===== src/rtl/firebird7_in_gate1_tessent_data_mux_tdr_if.sv =====
// IJTAG scan-access bundle for the gate1 data mux TDR.
// The network (SIB side) is the master; the TDR is the slave.
interface firebird7_in_gate1_tessent_data_mux_tdr_if;
  logic ijtag_sel;
  logic ijtag_ce;
  logic ijtag_se;
  logic ijtag_ue;
  logic ijtag_si;
  logic ijtag_so;

  modport master (
    output ijtag_sel, ijtag_ce, ijtag_se, ijtag_ue, ijtag_si,
    input  ijtag_so
  );

  modport slave (
    input  ijtag_sel, ijtag_ce, ijtag_se, ijtag_ue, ijtag_si,
    output ijtag_so
  );
endinterface


===== src/rtl/firebird7_in_gate1_tessent_data_mux_tdr.sv =====
// Per-channel IJTAG-controlled data mux with an internal shift/update TDR.
// Each channel c owns a (W+1)-bit chain field: select bit at the field base,
// override data directly above it. The functional path is combinational
// through the mux, so it adds no latency.
// Optional build macro: FIREBIRD7_DATA_MUX_PARITY_EN adds a status bit at
// sr[0] that captures the XOR of the whole update stage.
module firebird7_in_gate1_tessent_data_mux_tdr #(
  parameter int CH      = 3,
  parameter int W       = 3,
  parameter bit SEL_RST = 1'b0
) (
  input  logic                                       ijtag_tck,
  input  logic                                       ijtag_reset,
  firebird7_in_gate1_tessent_data_mux_tdr_if.slave   tap,
  input  logic [CH*W-1:0]                            functional_data_in,
  output logic [CH*W-1:0]                            data_out
);

`ifdef FIREBIRD7_DATA_MUX_PARITY_EN
  localparam int OFS = 1;
`else
  localparam int OFS = 0;
`endif
  localparam int L = CH*(W+1) + OFS;

  logic [L-1:0]    sr;
  logic [L-1:0]    cap_vec;
  logic [CH-1:0]   sel_upd;
  logic [CH*W-1:0] dat_upd;
  logic [CH-1:0]   sel_next;
  logic [CH*W-1:0] dat_next;

  // Capture image: current select state plus live functional data per field.
  always_comb begin
    cap_vec = '0;
    for (int c = 0; c < CH; c++) begin
      cap_vec[c*(W+1)+OFS]        = sel_upd[c];
      cap_vec[c*(W+1)+OFS+1 +: W] = functional_data_in[c*W +: W];
    end
`ifdef FIREBIRD7_DATA_MUX_PARITY_EN
    cap_vec[0] = ^{sel_upd, dat_upd};
`endif
  end

  // Update image: unpack the pre-edge shift contents into select/data fields.
  always_comb begin
    sel_next = '0;
    dat_next = '0;
    for (int c = 0; c < CH; c++) begin
      sel_next[c]         = sr[c*(W+1)+OFS];
      dat_next[c*W +: W]  = sr[c*(W+1)+OFS+1 +: W];
    end
  end

  // Shift stage: capture has priority over shift; all held when not selected.
  always_ff @(posedge ijtag_tck or negedge ijtag_reset) begin
    if (!ijtag_reset) begin
      sr <= '0;
    end else if (tap.ijtag_sel) begin
      if (tap.ijtag_ce) begin
        sr <= cap_vec;
      end else if (tap.ijtag_se) begin
        sr <= {tap.ijtag_si, sr[L-1:1]};
      end
    end
  end

  // Update stage: loads every channel at once, only on an update pulse.
  always_ff @(posedge ijtag_tck or negedge ijtag_reset) begin
    if (!ijtag_reset) begin
      sel_upd <= {CH{SEL_RST}};
      dat_upd <= '0;
    end else if (tap.ijtag_sel && tap.ijtag_ue) begin
      sel_upd <= sel_next;
      dat_upd <= dat_next;
    end
  end

  // Output mux: override data replaces functional data on selected channels.
  always_comb begin
    data_out = functional_data_in;
    for (int c = 0; c < CH; c++) begin
      if (sel_upd[c]) begin
        data_out[c*W +: W] = dat_upd[c*W +: W];
      end
    end
  end

  assign tap.ijtag_so = sr[0];

endmodule


===== src/flat_wrapper.sv =====
// flat-port wrapper written by rule: the top's interface ports become plain ports
module firebird7_in_gate1_tessent_data_mux_tdr_flat 
#(
  parameter int CH      = 3,
  parameter int W       = 3,
  parameter bit SEL_RST = 1'b0
)
  (ijtag_tck, ijtag_reset, functional_data_in, data_out, tap_ijtag_sel, tap_ijtag_ce, tap_ijtag_se, tap_ijtag_ue, tap_ijtag_si, tap_ijtag_so);
  firebird7_in_gate1_tessent_data_mux_tdr_if tap_i ();
  input  logic ijtag_tck;
  input  logic ijtag_reset;
  input  logic [CH*W-1:0] functional_data_in;
  output logic [CH*W-1:0] data_out;
  input wire logic [$bits(tap_i.ijtag_sel)-1:0] tap_ijtag_sel;
  input wire logic [$bits(tap_i.ijtag_ce)-1:0] tap_ijtag_ce;
  input wire logic [$bits(tap_i.ijtag_se)-1:0] tap_ijtag_se;
  input wire logic [$bits(tap_i.ijtag_ue)-1:0] tap_ijtag_ue;
  input wire logic [$bits(tap_i.ijtag_si)-1:0] tap_ijtag_si;
  output wire logic [$bits(tap_i.ijtag_so)-1:0] tap_ijtag_so;
  assign tap_i.ijtag_sel = tap_ijtag_sel;
  assign tap_i.ijtag_ce = tap_ijtag_ce;
  assign tap_i.ijtag_se = tap_ijtag_se;
  assign tap_i.ijtag_ue = tap_ijtag_ue;
  assign tap_i.ijtag_si = tap_ijtag_si;
  assign tap_ijtag_so = tap_i.ijtag_so;
  firebird7_in_gate1_tessent_data_mux_tdr #(.CH(CH), .W(W), .SEL_RST(SEL_RST)) u_core (.ijtag_tck(ijtag_tck), .ijtag_reset(ijtag_reset), .tap(tap_i), .functional_data_in(functional_data_in), .data_out(data_out));
endmodule

===== config.mk =====
export PLATFORM = asap7
export DESIGN_NAME = firebird7_in_gate1_tessent_data_mux_tdr_flat
export DESIGN_NICKNAME = d
export VERILOG_FILES = /design/src/rtl/firebird7_in_gate1_tessent_data_mux_tdr_if.sv /design/src/rtl/firebird7_in_gate1_tessent_data_mux_tdr.sv /design/src/flat_wrapper.sv
export SDC_FILE = /design/constraint.sdc
export NUM_CORES = 1
export LEC_CHECK = 0
export ABC_AREA = 1
export BUFFER_PORTS_ARGS = -buffer_cell BUFx2_ASAP7_75t_R
export CAP_MARGIN = 40
export CORE_ASPECT_RATIO = 0.6
export CORE_MARGIN = 0.5
export CORE_UTILIZATION = 40
export CORNER = BC
export DETAILED_ROUTE_END_ITERATION = 10
export PLACE_DENSITY_LB_ADDON = 0.08
export SYNTH_ARGS = -nofsm -noshare
export SYNTH_HDL_FRONTEND = slang
export SYNTH_SLANG_ARGS = --single-unit

===== constraint.sdc =====
# times in ps, capacitances in fF
create_clock -name ijtag_tck -period 110 [get_ports ijtag_tck]
set_input_delay 16.5 -clock ijtag_tck [delete_from_list [all_inputs] [get_ports ijtag_tck]]
set_output_delay 16.5 -clock ijtag_tck [all_outputs]
set_load 2 [all_outputs]

After elaboration in Yosys (flattened, before gate mapping)

Index checks and enable logic that the tools add are counted.

Output and inout port bits: 10
Input bits: 16
Flip-flop bits (word level): 24
Logic and storage cells: 11

Muxes and demuxes: 5
Reductions and logical operators: 3

Operator list:

| kind                | number |
|---|---|
| 12-bit two-way mux  | 2 |
| 3-bit two-way mux   | 3 |
| 2-bit AND reduction | 1 |
| 2-bit nonzero test  | 1 |
| 1-bit logical AND   | 1 |

Logic depth before layout (Yosys ltp)

Gate-level depths: netlist (run 1).

Depth after elaboration: 2
Depth in mapped cells: 5

Worst setup path before layout (run 1)

No wires, ideal clock.

Path kind: input to register
Start point: input tap_ijtag_ce
End point: register u_core.sr[10]
Data arrival time: 92.6 ps
Path slack: 2.3 ps
Stages on the path: 5
Data required time: 94.9 ps
Library setup time: 15.1 ps
Path through: BUFx6f OAI21x1 BUFx12f NAND2x2 OAI21x1

Word-level cells in the longest chain between the ends: 2
Elaborated cells between the ends (all ways): 3
Those cells by class: 1 x mux; 2 x reduce/logical

RTL lines:

| what                          | line                                          | RTL |
|---|---|---|
| start: declaration            | flat_wrapper.sv:15                            | `input wire logic [$bits(tap_i.ijtag_ce)-1:0] tap_ijtag_ce;` |
| 2-bit nonzero test (no line)  | --                                            |  |
| 2-bit AND reduction (no line) | --                                            |  |
| end signal: assignment        | firebird7_in_gate1_tessent_data_mux_tdr.sv:61 | `sr <= cap_vec;` |
| end signal: assignment        | firebird7_in_gate1_tessent_data_mux_tdr.sv:63 | `sr <= {tap.ijtag_si, sr[L-1:1]};` |
| end: declaration              | firebird7_in_gate1_tessent_data_mux_tdr.sv:26 | `logic [L-1:0] sr;` |

Parallel ways exist; a longest one is shown, timed or not.
A chain may end at the register's enable or synchronous reset.

Worst setup path in the final report (run 1)

Start point: register u_core.sel_upd[2]
End point: output data_out[6]

Word-level cells in the longest chain between the ends: 1

RTL lines:

| what                     | line                                          | RTL |
|---|---|---|
| start: declaration       | firebird7_in_gate1_tessent_data_mux_tdr.sv:28 | `logic [CH-1:0] sel_upd;` |
| start signal: assignment | firebird7_in_gate1_tessent_data_mux_tdr.sv:71 | `sel_upd <= {CH{SEL_RST}};` |
| start signal: assignment | firebird7_in_gate1_tessent_data_mux_tdr.sv:74 | `sel_upd <= sel_next;` |
| 3-bit two-way mux        | firebird7_in_gate1_tessent_data_mux_tdr.sv:83 | `if (sel_upd[c]) begin` |
| end: declaration         | flat_wrapper.sv:13                            | `output logic [CH*W-1:0] data_out;` |

Every way passes these cells.

==> impl_metrics.tcl, run 1 <==
set metrics [dict create \
    status "finished, violations left" \
    violations "negative setup slack" \
    synth_top_cell_by_area "DFFASRHQNx1" \
    crit_slowest_cell "DFFASRHQNx1" \
    dieArea_um2 68.7 \
    hold_violations 0 \
    vias 1328 \
    synth_top_area_share_pct 43.1 \
    power_density_nw_per_um2 35100 \
    synth.cell_area_um2 21.1 \
    place.gp.congestion 0.527 \
    cts_sinks 24 \
    wl_per_cell_um 1.31 \
    drive_gt1_share_pct 34.9 \
    p_seq_share_pct 41.0 \
    ir_drop_uv 9780 \
    hold_path.class "input port to flop" \
    cts-htree-levels 1 \
    die_h_um 6.63 \
    yosysWarnings 1 \
    critical_path.most_common_cell "BUFx3" \
    relSlewSlack_pct 79.7 \
    postLayoutCellArea_um2 27.1 \
    yosys-top-cells-area "DFFASRHQNx1 (43%), NOR2x1 (15%), OAI21x1 (8.8%)" \
    tightest_slew_ps 65.1 \
    slowest_delay_ps 46 \
    finClkSkew_ps 1.46 \
    start_util_pct 42.1 \
    grt-ovfl-total 0 \
    fin_ws_ps -46.2 \
    path_max_fanout 5 \
    fmax_mhz 6400 \
    final_cell_mix "NOR2x1 (35), DFFASRHQNx1 (24), TIEHIx1 (24)" \
    multi_input_area_um2 10.5 \
    cap_violations 0 \
    ios 26 \
    clockPowerShare_pct 13.7 \
    synth_seq_cells 24 \
    coreArea_um2 50.2 \
    internal-power_w 0.000594 \
    dp_cells 239 \
    final_cells 252 \
    drt_iter0_drc 22 \
    crit_arrival_ps 140 \
    tritoncts "built" \
    fin_crit_sh_pct 142 \
    grt.total_usage_pct 6.59 \
    synthToLayoutAreaGrowth_pct 28.4 \
    slew_viol_final 0 \
    layout.cells.most_common "NOR2x1" \
    p_sw_share_pct 37.6 \
    via_per_inst 5.27 \
    drc 0 \
    p_comb_share_pct 45.2 \
    synth-seq-area-share_pct 43.1 \
    detail-route-antenna-nets 0 \
    clk_pin_slew_ps 28 \
    required_ps 94 \
    dr.pass1.iters 2 \
    die_w_um 10.4 \
    place_area_um2 25.4 \
    wirelength_um 331 \
    path_delay_family "flip-flops" \
    critPathKind "flop to primary output" \
    synthDistinctLibCells 15 \
    p_switching_w 0.000358 \
    grt_max_degree 20 \
    diodes 0 \
    regArea_um2 9.10 \
    setup_viol_count_final 13 \
    fillers 294 \
    syn_avg_cell_area_um2 0.140 \
    leakagePower_nw 13.4 \
    clk_latency_ps 36 \
    cp-start-kind "flop" \
    cp_num_buf_inv 2 \
    syn_inst 151 \
    rsz0062_at_grt "true" \
    grt_pass1_wl_um 573 \
    root_buffer "BUFx2" \
    worstSetupEndpointType "primary output" \
    port_buffers 25 \
    dpl.hpwl_um 249 \
    ctsLongestPathBuffers 2 \
    first_global_vias 1343 \
    fin_util_pct 54.0 \
    whs_ps 2.26 \
    cts_made_buffers 3 \
    row_count 20 \
    period_minus_slack_ps 156 \
    cp_cell_sequence "BUFx3, NOR2x1, AO21x1, BUFx3" \
    nets 230 \
]
-- cell families (layout without fill, tap and decap cells) --
group,count (synthesis),after routing,share of synthesized area [%]
AOI/OAI and AO/OA,37,37,19.2
buffers and inverters,25,63,8.43
DFF,24,24,43.1
other,1,24,0.207
and+or+nand+nor,64,64,29.0
-- per-layer routing --
metal | GRT usage, % | vias up | wire (um)
M7 | 0 | - | 0
M6 | 0 | 0 | 0
M5 | 1.51 | 0 | 9
M4 | 2.39 | 18 | 18
M3 | 13.8 | 44 | 165
M2 | 14.5 | 704 | 137
M1 | - | 562 | -
-- cell usage after synthesis --
cell / instances
AOI21x1: 12
NAND2x1: 10
DFFASRHQNx1: 24
AND2x2: 8
INVx1: 12
NAND2x2: 9
AO21x1: 9
INVx2: 3
BUFx3: 1
TIEHIx1: 1
NOR2x1: 37
BUFx6f: 2
BUFx12f: 1
BUFx2: 6
OAI21x1: 16
-- timing repair --
item / CTS / global route
setup buffers: 6 / 1
pin swaps: 0 / 1
hold buffers: 3 / 0
gates resized for setup: 16 / 6
hold endpoints to repair: 24 / 0
endpoints found under the setup margin: 10 / 13
-- power by group through the flow --
stage	logic [W]	registers (W)	clock network, W
after floorplan	0.000279	0.000391	0
after global routing	0.000451	0.000394	0.000145
after CTS	0.000416	0.000389	0.000138
final	0.000431	0.000390	0.000131
after global placement	0.000361	0.000397	0
after detailed placement	0.000366	0.000397	0
-- sequential cells by signal (all words and copies together) (netlist names) --
| signal | cells |
|---|---|
| u_core.sr | 12 |
| u_core.sel_upd | 3 |
| u_core.dat_upd | 9 |
-- worst paths after layout --
| check | end | startpoint | cells past startpoint | slack, ps |
|---|---|---|---|---|
| worst min-delay path | u_core.sr[11]$_DFFE_PN0P_ | tap_ijtag_si | 5 | 2 |
| max in group asynchronous | u_core.sr[8]$_DFFE_PN0P_ | ijtag_reset | 4 | 59 |
| worst min register to register | u_core.dat_upd[8]$_DFFE_PN0P_ | u_core.dat_upd[8]$_DFFE_PN0P_ | 1 | 41 |
| min in group asynchronous | u_core.sr[11]$_DFFE_PN0P_ | ijtag_reset | 3 | 7 |
| worst max-delay path | data_out[6] | u_core.sel_upd[2]$_DFFE_PN0P_ | 4 | -46 |
| worst max register to register | u_core.sr[4]$_DFFE_PN0P_ | u_core.sel_upd[1]$_DFFE_PN0P_ | 5 | -7 |
-- area by class of cell --
type | count | share of cell area [%]
Timing Repair Buffer | 45 | 16.1
Inverter | 15 | 2.64
Tap cell | 40 | 4.31
Sequential cell | 24 | 33.6
Tie cell | 24 | 3.88
Clock buffer | 3 | 0.807
Multi-Input combinational cell | 101 | 38.6
-- through the flow --
stage               setup slack [ps]  TNS [ps]  power [W]
CTS                            -47.8      -435   0.000943
global route                   -53.3      -495   0.000989
finish                         -46.2      -423   0.000952
detailed placement             -5.43     -26.1   0.000763
floorplan                       2.33         0   0.000670
global placement               -4.17     -19.8   0.000758
-- tightest hold or removal path, cell delays in order --
cell and delay, ps:
BUFx2 11, INVx1 5, NAND2x1 5, NAND2x1 8, OAI21x1 7
Power figures use the tool's default switching activity.
==> inputs of run 2 (changes only) <==
--- a/config.mk
+++ b/config.mk
@@ -14,6 +14,7 @@
 export CORNER = BC
 export DETAILED_ROUTE_END_ITERATION = 10
 export PLACE_DENSITY_LB_ADDON = 0.08
+export SKIP_LAST_GASP = 1
 export SYNTH_ARGS = -nofsm -noshare
 export SYNTH_HDL_FRONTEND = slang
 export SYNTH_SLANG_ARGS = --single-unit
==> impl_metrics.tcl, run 2 (synthesis gave the netlist of run 1 again) <==
set metrics [dict create \
    dieArea_um2 68.7 \
    busiest_layer "M2" \
    power_density_nw_per_um2 35000 \
    wirelength_um 333 \
    timing.rr.end "u_core.sr[8]$_DFFE_PN0P_" \
    cts_sinks 24 \
    vias 1327 \
    path_max_fanout 5 \
    fillers 293 \
    relSlewSlack_pct 79.7 \
    critical_path.most_common_cell "BUFx3" \
    cts_made_buffers 3 \
    drt_iter0_drc 10 \
    ir_drop_uv 9720 \
    cp_num_buf_inv 2 \
    whs_endpoint "u_core.sr[11]$_DFFE_PN0P_" \
    postLayoutCellArea_um2 27.0 \
    dp_cells 239 \
    tightest_slew_ps 65.1 \
    port_buffers 25 \
    dr.pass1.iters 2 \
    cap_violations 0 \
    cp-start-kind "flop" \
    root_buffer "BUFx2" \
    crit_arrival_ps 140 \
    clk_pin_slew_ps 27 \
    path_delay_family "flip-flops" \
    grt_max_degree 20 \
    row_count 20 \
    fmax_mhz 6410 \
    via_per_inst 5.27 \
    required_ps 94 \
    place_area_um2 25.4 \
    final_cell_mix "NOR2x1 (35), DFFASRHQNx1 (24), TIEHIx1 (24)" \
    rr_startpoint "u_core.sel_upd[2]$_DFFE_PN0P_" \
    grt-ovfl-total 0 \
    detail-route-antenna-nets 0 \
    grt.total_usage_pct 6.59 \
    rsz0062_at_grt "true" \
    crit_slowest_cell "DFFASRHQNx1" \
    drive_gt1_share_pct 34.9 \
    coreArea_um2 50.2 \
    reg2reg_slack_ps -7 \
    reg_top3 "u_core.sr: 12 flops, u_core.dat_upd: 9 flops, u_core.sel_upd: 3 flops" \
    hp-start "tap_ijtag_si" \
    clk_latency_ps 35 \
    die_w_um 10.4 \
    largest_register_ffs 12 \
    drc 0 \
    slowest_delay_ps 46 \
    dpl.hpwl_um 249 \
    finClkSkew_ps 1.91 \
    cts-htree-levels 1 \
    top_register "u_core.sr" \
    slew_viol_final 0 \
    hold_violations 0 \
    r2r_cells 5 \
    critPathKind "flop to primary output" \
    synthToLayoutAreaGrowth_pct 28.0 \
    violations "negative setup slack" \
    fin_util_pct 53.8 \
    setup_viol_count_final 13 \
    fin_crit_sh_pct 142 \
    ctsLongestPathBuffers 2 \
    hold_depth 5 \
    hold_path.class "input port to flop" \
    cp_cell_sequence "BUFx3, NOR2x1, AO21x1, BUFx3" \
    nets 230 \
    final_cells 252 \
    worstSetupEndpointType "primary output" \
    tritoncts "built" \
    whs_ps 2.32 \
    leakagePower_nw 13.3 \
    diodes 0 \
    wl_per_cell_um 1.32 \
    die_h_um 6.63 \
    multi_input_area_um2 10.5 \
    layout.cells.most_common "NOR2x1" \
    use_m2_pct 14.4 \
    ios 26 \
    grt_pass1_wl_um 572 \
    start_util_pct 42.1 \
    period_minus_slack_ps 156 \
    first_global_vias 1338 \
    fin_ws_ps -46.1 \
    status "finished, violations left" \
    regArea_um2 9.10 \
    grtUsagem3_pct 13.9 \
    use_m4_pct 2.39 \
    place.gp.congestion 0.527 \
]
## run 2: cell types whose count changed in the layout (fill, tap and decap cells not counted)
cell / previous run / this run
BUFx3: 15 / 16
BUFx6f: 12 / 10
BUFx4f: 0 / 1
## run 2: worst max-delay path by stage
stage / start / end / slack (ps) / cells after the start
after floorplan: tap_ijtag_ce / u_core.sr[10]$_DFFE_PN0P_ / 2 / 5
after global placement: u_core.sel_upd[2]$_DFFE_PN0P_ / data_out[7] / -4 / 4
after detailed placement: u_core.sel_upd[2]$_DFFE_PN0P_ / data_out[6] / -5 / 4
after CTS: u_core.sel_upd[2]$_DFFE_PN0P_ / data_out[6] / -48 / 4
after global routing: u_core.sel_upd[2]$_DFFE_PN0P_ / data_out[7] / -53 / 4
final: u_core.sel_upd[2]$_DFFE_PN0P_ / data_out[6] / -46 / 4
## run 2: where the power goes
group	leakage (nW)	switching, W	internal [W]
sequential	2.81	0.0000444	0.000346
combinational	10.4	0.000219	0.000206
clock	0.130	0.0000923	0.0000376
## run 2: worst register-to-register path, stage by stage (launching register included)
cell and delay [ps]:
DFFASRHQNx1 46, BUFx3 19, BUFx6f 13, NAND2x2 8, OAI21x1 10, OAI21x1 10
## run 2: final cells by class
class                           count  share of cell area (%)
Sequential cell                    24                    33.7
Clock buffer                        3                   0.810
Multi-Input combinational cell    101                    38.8
Timing Repair Buffer               45                    15.9
Tap cell                           40                    4.32
Inverter                           15                    2.65
Tie cell                           24                    3.89
## run 2: timing repair
item | 4_1_cts | 5_1_grt
pin swaps | 0 | 1
hold endpoints to repair | 24 | 0
setup buffers | 6 | 1
resized for setup | 11 | 9
setup endpoints to repair | 10 | 13
hold buffers | 3 | 0
## run 2: stage by stage
step / total power (W) / setup WS (ps) / setup TNS [ps]
6_report: 0.000946 / -46.1 / -420
5_1_grt: 0.000984 / -53.0 / -497
4_1_cts: 0.000934 / -47.8 / -439
3_5_place_dp: 0.000763 / -5.43 / -26.1
3_3_place_gp: 0.000758 / -4.17 / -19.8
2_1_floorplan: 0.000670 / 2.33 / 0
## run 2: metal layers
metal,vias to the layer above,routed length [um]
M7,-,0
M6,0,0
M5,0,9
M4,18,17
M3,40,169
M2,707,137
M1,562,-
==> inputs of run 3 (changes only) <==
--- a/config.mk
+++ b/config.mk
@@ -12,6 +12,7 @@
 export CORE_MARGIN = 0.5
 export CORE_UTILIZATION = 40
 export CORNER = BC
+export CTS_BUF_LIST = BUFx4_ASAP7_75t_R BUFx8_ASAP7_75t_R BUFx16f_ASAP7_75t_R
 export DETAILED_ROUTE_END_ITERATION = 10
 export PLACE_DENSITY_LB_ADDON = 0.08
 export SKIP_LAST_GASP = 1
==> impl_metrics.tcl, run 3 (synthesis gave the netlist of run 1 again) <==
set metrics [dict create \
    status "finished, violations left" \
    violations "negative setup slack" \
    hold_depth 4 \
    coreArea_um2 50.2 \
    grt-ovfl-total 0 \
    fin_ws_ps -48.2 \
    vias 1345 \
    post-place-ws_ps -5.43 \
    p_seq_share_pct 40.1 \
    via_per_inst 5.32 \
    clockPowerShare_pct 16.2 \
    grt.total_usage_pct 6.64 \
    cts-htree-levels 1 \
    dr.pass1.iters 2 \
    fillers 294 \
    rsz0062_at_grt "true" \
    wl_per_cell_um 1.32 \
    tritoncts "built" \
    grt_pass1_wl_um 575 \
    reg_top3 "u_core.sr: 12 flops, u_core.dat_upd: 9 flops, u_core.sel_upd: 3 flops" \
    ir_drop_uv 10800 \
    fin_util_pct 54.2 \
    finClkSkew_ps 1.05 \
    drc 0 \
    start_util_pct 42.1 \
    ios 26 \
    crit_arrival_ps 142 \
    multi_input_area_um2 10.5 \
    synthToLayoutAreaGrowth_pct 28.8 \
    hold_path.class "input port to flop" \
    rr_startpoint "u_core.sel_upd[2]$_DFFE_PN0P_" \
    power_density_nw_per_um2 35900 \
    clk_latency_ps 39 \
    r2r_cells 5 \
    p_comb_share_pct 43.7 \
    relSlewSlack_pct 81.5 \
    hp-start "functional_data_in[3]" \
    busiest_layer "M2" \
    use_m2_pct 14.4 \
    clk_pin_slew_ps 18 \
    final_cell_mix "NOR2x1 (35), DFFASRHQNx1 (24), TIEHIx1 (24)" \
    grt_max_degree 18 \
    first_global_vias 1344 \
    finalSetupTns_ps -439 \
    dpl.hpwl_um 249 \
    cap_violations 0 \
    slew_viol_final 0 \
    whs_ps 1.05 \
    place.gp.congestion 0.527 \
    use_m4_pct 2.39 \
    row_count 20 \
    cts_made_buffers 3 \
    fin_crit_sh_pct 144 \
    critPathKind "flop to primary output" \
    setup_viol_count_final 13 \
    path_max_fanout 5 \
    internal-power_w 0.000620 \
    final_cells 253 \
    timing.rr.end "u_core.sr[8]$_DFFE_PN0P_" \
    required_ps 94 \
    period_minus_slack_ps 158 \
    dieArea_um2 68.7 \
    worstSetupEndpointType "primary output" \
    whs_endpoint "u_core.sr[5]$_DFFE_PN0P_" \
    nets 231 \
    grtUsagem3_pct 14.1 \
    leakagePower_nw 13.5 \
    p_switching_w 0.000357 \
    ctsLongestPathBuffers 2 \
    root_buffer "BUFx4" \
    wirelength_um 335 \
    tightest_slew_ps 59.3 \
    dp_cells 239 \
    fmax_mhz 6320 \
    port_buffers 25 \
    diodes 0 \
    top_register "u_core.sr" \
    p_sw_share_pct 36.5 \
    die_w_um 10.4 \
    layout.cells.most_common "NOR2x1" \
    regArea_um2 9.10 \
    cts_sinks 24 \
    hold_violations 0 \
    drive_gt1_share_pct 35.2 \
    reg2reg_slack_ps -6 \
    detail-route-antenna-nets 0 \
    cp-start-kind "flop" \
    die_h_um 6.63 \
    drt_iter0_drc 12 \
    largest_register_ffs 12 \
]
run 3: cell types whose count changed in the layout (fill, tap and decap cells not counted), sizes merged:
cell  before  now
BUF       48   49
run 3: layout make-up:
cell class	count	share of cell area, %
clock buffer	3	1.13
inverter	15	2.63
multi-input combinational	101	38.5
sequential	24	33.5
tap	40	4.29
tie	24	3.86
timing repair buffer	46	16.0
run 3: how the worst max path moves through the flow:
stage	from	endpoint	cells past startpoint
3_5_place_dp	u_core.sel_upd[2]$_DFFE_PN0P_	data_out[6]	4
2_1_floorplan	tap_ijtag_ce	u_core.sr[10]$_DFFE_PN0P_	5
3_3_place_gp	u_core.sel_upd[2]$_DFFE_PN0P_	data_out[7]	4
4_1_cts	u_core.sel_upd[2]$_DFFE_PN0P_	data_out[6]	4
5_1_grt	u_core.sel_upd[2]$_DFFE_PN0P_	data_out[7]	4
6_report	u_core.sel_upd[2]$_DFFE_PN0P_	data_out[6]	4
run 3: routing by layer:
layer  routed length, um  up-vias  part of all wire (%)
M2                   137      721                    41
M1                     -      564                     -
M6                     0        0                     0
M5                     9        0                   2.7
M4                    17       18                   5.1
M3                   170       42                    51
M7                     0        -                     0
run 3: worst max-delay path, cell delays in order (launching register included):
cell and delay [ps]:
DFFASRHQNx1 44, BUFx3 19, NOR2x1 8, AO21x1 17, BUFx3 14
run 3: metrics by stage:
step / instance area [um2] / power (W)
final: 27.2 / 0.000976
after global routing: 27.2 / 0.00101
after CTS: 26.6 / 0.000964
after detailed placement: 25.4 / 0.000763
after global placement: 25.4 / 0.000758
after floorplan: 22.1 / 0.000670
run 3: what timing repair did:
| action | 4_1_cts | 5_1_grt |
|---|---|---|
| setup buffers | 6 | 1 |
| pin swaps | 0 | 1 |
| endpoints found under the hold margin | 25 | 0 |
| endpoints found under the setup margin | 10 | 13 |
| gates resized for setup | 11 | 9 |
| hold buffers | 4 | 0 |
run 3: power groups by stage:
stage	Sequential (W)	Clock, W	Combinational [W]
CTS	0.000390	0.000166	0.000408
global placement	0.000397	0	0.000361
floorplan	0.000391	0	0.000279
detailed placement	0.000397	0	0.000366
finish	0.000391	0.000159	0.000427
global route	0.000394	0.000173	0.000447
